$ cat config.mk
export PLATFORM = ihp-sg13g2
export DESIGN_NAME = subr8u_serial
export DESIGN_NICKNAME = d
export VERILOG_FILES = /design/src/rtl/subr_pkg.sv /design/src/rtl/subr8u_serial_fs1u.sv /design/src/rtl/subr8u_serial.sv
export SDC_FILE = /design/constraint.sdc
export NUM_CORES = 1
export LEC_CHECK = 0
export ABC_AREA = 1
export BUFFER_PORTS_ARGS = -buffer_cell sg13g2_buf_2
export CAP_MARGIN = 25
export CORE_UTILIZATION = 55
export CTS_CLUSTER_SIZE = 5
export DETAILED_ROUTE_END_ITERATION = 8
export HOLD_SLACK_MARGIN = 0.15
export PLACE_DENSITY = 0.8
export SYNTH_ARGS = -nofsm -noshare
export SYNTH_HDL_FRONTEND = slang
export SYNTH_SLANG_ARGS = --single-unit
$ cat constraint.sdc
create_clock -name clk -period 1.1 [get_ports clk]
set_clock_uncertainty 0.05 [all_clocks]
set_input_delay 0.11 -clock clk [delete_from_list [all_inputs] [get_ports clk]]
set_output_delay 0.11 -clock clk [all_outputs]
set_load 0.05 [all_outputs]
$ cat src/rtl/subr_pkg.sv
// Shared types and helpers for the bit-serial unsigned subtractor.
package subr_pkg;

    typedef enum logic [1:0] {IDLE, SHIFT, DONE} subr_state_e;

    localparam int unsigned SUBR_DEF_WIDTH = 8;

    // Width of a counter that indexes bits 0..n-1 (minimum 1 bit).
    function automatic int unsigned clog2(input int unsigned n);
        int unsigned r;
        for (r = 1; (32'd1 << r) < n; r++) begin
        end
        return r;
    endfunction

endpackage

$ cat src/rtl/subr8u_serial_fs1u.sv
// Combinational one-bit full subtractor: d = a - b - bin, bout = borrow out.
module fs1u (
    input  logic a,
    input  logic b,
    input  logic bin,
    output logic d,
    output logic bout
);

    assign d    = a ^ b ^ bin;
    assign bout = (~a & b) | (~(a ^ b) & bin);

endmodule

$ cat src/rtl/subr8u_serial.sv
// Bit-serial unsigned subtractor, LSB first, with valid/ready on both sides.
// Define SUBR8U_DMR_EN to add a lockstep duplicate cell and the fault flag.
module subr8u_serial
    import subr_pkg::*;
#(
    parameter int unsigned WIDTH = SUBR_DEF_WIDTH
) (
    input  logic             clk,
    input  logic             rst,
    input  logic             in_valid,
    output logic             in_ready,
    input  logic [WIDTH-1:0] a,
    input  logic [WIDTH-1:0] b,
    output logic             out_valid,
    input  logic             out_ready,
    output logic [WIDTH-1:0] diff,
    output logic             borrow,
    output logic             fault
);

    localparam int unsigned CW = clog2(WIDTH);

    subr_state_e      state_q, state_d;
    logic [WIDTH-1:0] a_q, b_q, res_q, diff_q;
    logic [CW-1:0]    cnt_q;
    logic             bin_q, borrow_q;
    logic             d, bout;
    logic             last;

    fs1u u_fs (
        .a    (a_q[0]),
        .b    (b_q[0]),
        .bin  (bin_q),
        .d    (d),
        .bout (bout)
    );

    assign last = (cnt_q == CW'(WIDTH - 1));

    always_comb begin
        state_d   = state_q;
        in_ready  = 1'b0;
        out_valid = 1'b0;
        case (state_q)
            IDLE: begin
                in_ready = 1'b1;
                if (in_valid) state_d = SHIFT;
            end
            SHIFT: begin
                if (last) state_d = DONE;
            end
            DONE: begin
                out_valid = 1'b1;
                if (out_ready) state_d = IDLE;
            end
            default: state_d = IDLE;
        endcase
    end

    // diff/borrow are separate from the shifting result so they survive the next operation.
    always_ff @(posedge clk) begin
        if (rst) begin
            state_q  <= IDLE;
            a_q      <= '0;
            b_q      <= '0;
            res_q    <= '0;
            diff_q   <= '0;
            cnt_q    <= '0;
            bin_q    <= 1'b0;
            borrow_q <= 1'b0;
        end else begin
            state_q <= state_d;
            case (state_q)
                IDLE: begin
                    if (in_valid) begin
                        a_q   <= a;
                        b_q   <= b;
                        bin_q <= 1'b0;
                        cnt_q <= '0;
                    end
                end
                SHIFT: begin
                    a_q   <= a_q >> 1;
                    b_q   <= b_q >> 1;
                    res_q <= {d, res_q[WIDTH-1:1]};
                    bin_q <= bout;
                    cnt_q <= cnt_q + CW'(1);
                    if (last) begin
                        diff_q   <= {d, res_q[WIDTH-1:1]};
                        borrow_q <= bout;
                    end
                end
                default: ;
            endcase
        end
    end

    assign diff   = diff_q;
    assign borrow = borrow_q;

`ifdef SUBR8U_DMR_EN
    logic d_dup, bout_dup, bin_dup_q, mism_q;

    fs1u u_fs_dup (
        .a    (a_q[0]),
        .b    (b_q[0]),
        .bin  (bin_dup_q),
        .d    (d_dup),
        .bout (bout_dup)
    );

    always_ff @(posedge clk) begin
        if (rst) begin
            bin_dup_q <= 1'b0;
            mism_q    <= 1'b0;
        end else if (state_q == IDLE && in_valid) begin
            bin_dup_q <= 1'b0;
            mism_q    <= 1'b0;
        end else if (state_q == SHIFT) begin
            bin_dup_q <= bout_dup;
            if ((d != d_dup) || (bout != bout_dup)) mism_q <= 1'b1;
        end
    end

    assign fault = out_valid & mism_q;
`else
    assign fault = 1'b0;
`endif

endmodule

## After elaboration in Yosys (flattened, before gate mapping)

Index checks and enable logic that the tools add are counted.

| cells by class | value |
|---|---|
| add/subtract/negate cells | 1 |
| bitwise gates (word level) | 7 |
| reductions and logical operators | 5 |
| multiplexer cells | 14 |
| equal/unequal tests | 6 |

Operators with widths:

| kind | count |
|---|---|
| 8-bit case mux with 2 select lines | 2 |
| 8-bit 2-to-1 mux | 2 |
| 2-bit 2-to-1 mux | 3 |
| 2-bit inequality test, second input constant | 3 |
| 2-bit case mux with 3 select lines | 1 |
| 3-bit case mux with 2 select lines | 1 |
| 2-bit AND reduction | 2 |
| 3-bit by 1-bit adder with 3-bit output, second input constant | 1 |
| 3-bit == test, second input constant | 1 |
| 1-bit 2-to-1 mux | 3 |
| 3-bit 2-to-1 mux | 1 |
| 3-bit AND reduction | 1 |
| 1-bit bitwise AND | 2 |
| 2-bit by 1-bit == test with 1-bit output, second input constant | 1 |
| 2-bit == test, second input constant | 1 |
| 2-bit zero test | 1 |
| 1-bit NOT | 2 |
| 1-bit case mux with 2 select lines | 1 |
| 2-bit nonzero test | 1 |
| 1-bit XOR | 2 |
| 1-bit bitwise OR | 1 |

| word-level totals | value |
|---|---|
| input port bits | 20 |
| register bits | 39 |

## Depth between registers and ports, before layout

Gate-level depths: netlist of run 1.

| logic depth | value |
|---|---|
| word-level depth | 5 |
| depth in mapped cells | 7 |

## Modules after synthesis

From an unflattened synthesis of run 1, not the netlist that was laid out.

| unflattened totals | value |
|---|---|
| cell total of the unflattened synthesis | 246 |
| area total of the unflattened synthesis | 3,565.3 um^2 |

Modules (own cells, without submodules):

| module | area each (um^2) | instances | cells each |
|---|---|---|---|
| subr8u_serial | 3,476.4 | 1 | 235 |
| fs1u | 88.9 | 1 | 11 |

## Least setup slack after synthesis of run 1

OpenSTA, ideal clock, no wires.

| timing | value |
|---|---|
| kind | reg-to-reg |
| start | register state_q[0] |
| end | register cnt_q[1] |
| cell stages (with the launch flop) | 5 |
| data required time | 0.932 ns |
| path buffers | 0 |
| period minus slack after synthesis | 1.054 ns |
| slack | 0.046 ns |
| arrival time | 0.885 ns |
| library setup time | 0.118 ns |
| cells stage by stage | dfrbpq_1 nor2_1 a21oi_1 nand2_1 nor2_1 |

| on the way | value |
|---|---|
| cells in the longest elaborated chain, start to end | 3 |
| elaborated cells on any way between the ends | 6 |
| classes of those cells | eq/ne: 2; mux: 1; reduce/logical: 3 |

Ends and longest elaborated chain:

| what | RTL line | source |
|---|---|---|
| from (decl) | subr8u_serial.sv:23 | `subr_state_e state_q, state_d;` |
| from (signal assigned) | subr8u_serial.sv:72 | `state_q <= state_d;` |
| 2-bit by 1-bit == test with 1-bit output or 2-bit zero test (tied branches) | subr8u_serial.sv:73 | `case (state_q)` |
| 2-bit nonzero test (no source line) or 2-bit inequality test (tied branches) | - |  |
| 2-bit AND reduction (no source line) | - |  |
| to (signal assigned) | subr8u_serial.sv:87 | `cnt_q <= cnt_q + CW'(1);` |
| to (decl) | subr8u_serial.sv:25 | `logic [CW-1:0] cnt_q;` |

Several ways; a longest one is shown, not always the timed one.
A chain may end at the register's enable or synchronous reset.

## Worst setup path after layout of run 1

| timing | value |
|---|---|
| start | register state_q[0] |
| end | output port in_ready |

| on the way | value |
|---|---|
| cells in the longest elaborated chain, start to end | 2 |

Ends and longest elaborated chain:

| what | RTL line | source |
|---|---|---|
| 2-bit zero test | subr8u_serial.sv:44 | `case (state_q)` |
| 1-bit 2-to-1 mux | subr8u_serial.sv:44 |  |
| to (decl) | subr8u_serial.sv:11 | `output logic in_ready,` |

No other way between the ends.

==> metrics, run 1 <==
Mapped Area=3430 um2; post-route cell area=4400 um2; drt first pass iters=4; H-tree depth=3; Startpoint Class=register; clk buf depth=2; max incr delay on CP=roughly 230 ps; vias in the first global route=1689; dpl hpwl=4.57 mm; placed inst area=3950 um2; RD Place Congestion=roughly 0.46; Crit. End Element=output pin; final setup vio count=0; clock-pin slew of the registers on the worst-case setup and hold paths=40 ps; area grow syn2layout=28.4%; crit path cell chain=nor2_1 > buf_2; Post-Route WL=roughly 6.2 mm; post-synth top area cell=dfrbpq_1; period utilization=a little over nine tenths; flops & latches, synth=38; max_cap viols=0; CP Class=register to output pin; n_diodes=0; fillers=295; mean area per synthesized cell=15.3 um2; num ports=32; Row Count=20; Slew Limit Fails=0; Clock power frac=21.0%; Root Driver=buf_4; max-fanout violation count=0; 1st-iter DRT viols=55; post-synthesis sequential area ratio=54.3%; largest net degree at the start of global routing=9; final hold vios=0; Arrival @ worst endpoint=around 900 ps; Initial Util=approximately 58%; Synth top area share=54.3%; internal power=0.00241 W; Gate power share=10.0%; Worst Tran Pin Value=about 230 ps; Req. time, crit path=between 900 and 1000 ps; total clock sinks=38; routed via count=1673; number of I/O port buffers=30; pre-CTS setup slack=79.2 ps; DIE HEIGHT=between 100 and 150 um; initial antenna violation count=0; Final min period=1040 ps; Final WS setup=64.8 ps; RSZ-0062 raised after global routing=true; YS warnings=1; slowest stage cell, crit path=dfrbpq_1; Core Footprint=about 5900 um2; Vias/cell=5.13; Relative slew margins=91.0%; power share of the sequential group=69.0%; Netlist cell types=19; top post-synthesis cells by area=dfrbpq_1 (54%), nand2_1 (12%), o21ai_1 (6.4%); sw frac=16.9%; DRC viols=0; Leak=116 nW; critical-path maximum fanout=5; Clk Latency, worst-skew pair=230 ps; maximum vdd drop=6970 uV; Die ar.=13000 um2; Post-layout nets=346; GRT Overall Usage=between 7 and 8%; fmax=966 MHz; routed length per instance=~19 um; first-pass GRT wire length=10.1 mm; share of layout cells above drive strength 1=15.0%; PD cells=between 600 and 700 nW/um2; Setup Fix Bufs, Post-CTS=0; P_sw=0.000490 W; Mapped Cells=approximately 220; Routed Antenna Nets=0; status=completed; reg2reg setup slack=about 70 ps; CTS tree=built; HP Class=input pin to register; die width=114 um; well tap count=0; Overflow after GRT=0; CTS Buf Count=9
Yosys cell counts:
master	count
buf_8	3
tielo	1
nor2_2	2
nand2b_1	3
buf_4	2
inv_2	1
a21oi_1	21
nor2b_1	19
inv_1	12
nor2_1	11
dfrbpq_1	38
buf_1	4
buf_2	3
tiehi	1
nand2_1	59
nand3_1	18
nand2_2	1
o21ai_1	24
inv_4	1
per-stage QoR:
step                      cells  total power [W]  hold WS [ps]  util, %  setup TNS, ps
after global placement      296          0.00225           229     66.7              0
after CTS                   326          0.00291           175     74.4              0
after detailed placement    296          0.00226           238     66.7              0
final                       326          0.00290           173     74.4              0
after global routing        326          0.00301           191     74.4          -2.07
after floorplan             261          0.00220           113        -              0
worst paths after layout:
| check | start | endpoint | cells after the start |
|---|---|---|---|
| setup / recovery | state_q[0]$_SDFFE_PP0P_ | in_ready | 2 |
| hold / removal | in_valid | b_q[7]$_SDFFE_PP0P_ | 4 |
| setup reg to reg | state_q[0]$_SDFFE_PP0P_ | b_q[4]$_SDFFE_PP0P_ | 6 |
| hold reg to reg | res_q[1]$_SDFFE_PP0P_ | res_q[1]$_SDFFE_PP0P_ | 2 |
kinds of logic after synthesis:
group           Yosys count  synth area share (%)
compound gates           45                  11.9
buf+inv                  26                  6.99
flops                    38                  54.3
other cells               2                 0.424
simple gates            113                  26.4
cell type report:
cell class / instances / area, um2 / share of cell area, %
multi-input cells: 158 / 1310 / 29.8
flip-flops and latches: 38 / 1860 / 42.3
inverters: 14 / 83.5 / 1.90
clock inverters: 2 / 10.9 / 0.247
tie cells: 39 / 283 / 6.43
clock buffers: 9 / 131 / 2.97
repair buffers: 66 / 720 / 16.4
flip-flops by register name (all words and copies together) (netlist names):
name,count
a_q,8
b_q,8
diff,8
res_q,7
cnt_q,3
state_q,2
bin_q,1
borrow,1
power by group through the flow:
stage / sequential (W) / combinational [W] / clock, W
floorplan: 0.00201 / 0.000193 / 0
global placement: 0.00202 / 0.000237 / 0
detailed placement: 0.00202 / 0.000242 / 0
CTS: 0.00200 / 0.000284 / 0.000625
global route: 0.00200 / 0.000325 / 0.000684
finish: 0.00200 / 0.000290 / 0.000609
metal layers:
layer	global-route usage [%]	routed length [um]
Metal2	18.7	3420
Metal3	11.2	2640
Metal4	0	122
Metal5	0	2
critical path, delay by kind of cell, from the launching register on:
| kind | cells | cell delay, ps |
|---|---|---|
| flip-flops | 1 | 230 |
| buffers and inverters | 1 | 210 |
| AND/OR/NAND/NOR | 1 | 210 |
cell usage in the layout (no fill, tap or decap):
cell type and n:
nand2_2 1, buf_2 34, inv_2 1, a21oi_1 21, nand2_1 59, tiehi 38, inv_4 1, dfrbpq_1 38
inv_1 14, buf_1 12, nor2b_1 19, o21ai_1 24, dlygate4sd3_1 19, nor2_2 2, tielo 1, nor2_1 11
nand2b_1 3, nand3_1 18, buf_4 10
timing repair:
item                       in CTS  in global routing
setup endpoints to repair       0                  3
hold endpoints to repair       20                  0
resized for setup               0                  2
hold buffers                   19                  0
No activity file was read; power rests on OpenSTA's default activity.
==> inputs of run 2 (changes only) <==
--- a/config.mk
+++ b/config.mk
@@ -8,11 +8,11 @@
 export ABC_AREA = 1
 export BUFFER_PORTS_ARGS = -buffer_cell sg13g2_buf_2
 export CAP_MARGIN = 25
-export CORE_UTILIZATION = 55
+export CORE_UTILIZATION = 51
 export CTS_CLUSTER_SIZE = 5
 export DETAILED_ROUTE_END_ITERATION = 8
 export HOLD_SLACK_MARGIN = 0.15
-export PLACE_DENSITY = 0.8
+export PLACE_DENSITY = 0.78
 export SYNTH_ARGS = -nofsm -noshare
 export SYNTH_HDL_FRONTEND = slang
 export SYNTH_SLANG_ARGS = --single-unit
==> constraint.sdc (replaced) <==
create_clock -name clk -period 0.9 [get_ports clk]
set_clock_uncertainty 0.05 [all_clocks]
set_input_delay 0.09 -clock clk [delete_from_list [all_inputs] [get_ports clk]]
set_output_delay 0.09 -clock clk [all_outputs]
set_load 0.05 [all_outputs]
==> metrics, run 2 (synthesis results as in run 1) <==
post-route cell area=4860 um2; first-pass GRT wire length=10.6 mm; Clk Latency, worst-skew pair=220 ps; most frequent cells in the layout=nand2_1 (51), buf_2 (41), tiehi (38), dfrbpq_1 (36), o21ai_1 (24); clk buf depth=2; H-tree depth=3; buffers plus inverters on the worst setup path=3; DRC viols=0; Root Driver=buf_4; total power=about 0.0037 W; critical path's top delay family=buffers and inverters; failing checks=negative setup slack; max incr delay on CP=~220 ps; Initial Util=52.9%; status=finished with violations; Post-layout nets=368; Metal4 Wirelength=334 um; Die ar.=13700 um2; drt first pass iters=4; clock-pin slew of the registers on the worst-case setup and hold paths=approximately 40 ps; Startpoint Class=register; Arrival @ worst endpoint=1010 ps; critical-path maximum fanout=7; HP Class=input pin to register; slowest stage cell, crit path=dfrbpq_2; 1st-iter DRT viols=85; CTS Buf Count=9; routed via count=1774; Routed Antenna Nets=0; CTS tree=built; Crit. End Element=register; WL Metal3=2.68 mm; commonest non-fill, non-tap cell in the layout=nand2_1; Vias/cell=5.10; well tap count=0; routed length per instance=20.0 um; placed inst area=~4100 um2; final setup vio count=17; max_cap viols=0; multi-input logic area=1380 um2; final hold vios=0; Hold WS=203 ps; RSZ-0062 raised after global routing=true; dpl hpwl=~4.6 mm; max-fanout violation count=0; crit path cell chain=buf_1 > a21oi_2 > buf_8 > buf_2 > nand3_1 > nor2b_2; number of I/O port buffers=30; area grow syn2layout=41.8%; RD Place Congestion=0.472; vias in the first global route=1750; pre-CTS setup slack=-53.9 ps; initial antenna violation count=0; GRT Overall Usage=6.95%; total clock sinks=38; period utilization=106%; Leak=139 nW; fillers=about 270; Slew Limit Fails=0; share of layout cells above drive strength 1=25.3%; Final min period=roughly 950 ps; Final WS setup=-52.3 ps; Relative slew margins=93.1%; Worst Tran Pin Value=174 ps; Row Count=21; die width=117 um; fmax=1050 MHz; Metal2 wire length=a little under 4 mm; num ports=32; maximum vdd drop=~15000 uV; Core Footprint=approximately 6500 um2; Overflow after GRT=0; PD cells=751 nW/um2; Req. time, crit path=~960 ps; register area=1870 um2; Post-Route WL=6.96 mm; final setup TNS=-198 ps; n_diodes=0; CP Class=register to register; DIE HEIGHT=117 um; largest net degree at the start of global routing=9
-- run 2: final cells by class --
type | count | area share, %
Tie cell | 39 | 5.82
Clock buffer | 9 | 2.69
Clock inverter | 2 | 0.224
Inverter | 14 | 1.79
Timing Repair Buffer | 88 | 22.6
Sequential cell | 38 | 38.4
Multi-Input combinational cell | 158 | 28.5
-- run 2: worst paths after layout --
kind	end	from	slack, ps	cells after the start
min	bin_q$_SDFFE_PP0P_	rst	200	4
max reg2reg	a_q[6]$_SDFFE_PP0P_	state_q[1]$_SDFFE_PP0P_	-50	6
max	a_q[6]$_SDFFE_PP0P_	state_q[1]$_SDFFE_PP0P_	-50	6
min reg2reg	diff[1]$_SDFFE_PP0P_	diff[1]$_SDFFE_PP0P_	250	2
-- run 2: worst min-delay path: cells and delay by family --
kind	cells	cell delay (ps)
simple gates	1	80
buf+inv	3	270
-- run 2: power breakdown --
part / switching [W] / total, W / internal [W]
clock network: 0.000371 / 0.000744 / 0.000373
logic: 0.000216 / 0.000462 / 0.000246
registers: 0.0000459 / 0.00245 / 0.00240
total: 0.000633 / 0.00365 / 0.00302
-- run 2: per-layer routing --
metal,part of all wire [%],up-vias,track usage (%)
Metal1,-,958,-
Metal5,0,-,0
Metal4,4.8,0,0.174
Metal2,57,768,19.4
Metal3,39,48,9.59
-- run 2: repair_timing --
item,CTS,global route
gates resized for setup,9,30
endpoints found under the setup margin,28,34
gates cloned,0,0
pin swaps,0,11
hold buffers,22,0
setup buffers,0,10
hold endpoints to repair,20,0
-- run 2: per-stage QoR --
step | std cells | util [%]
floorplan | 261 | -
global placement | 305 | 63.3
detailed placement | 305 | 63.3
CTS | 338 | 71.7
global route | 348 | 75.0
finish | 348 | 75.0
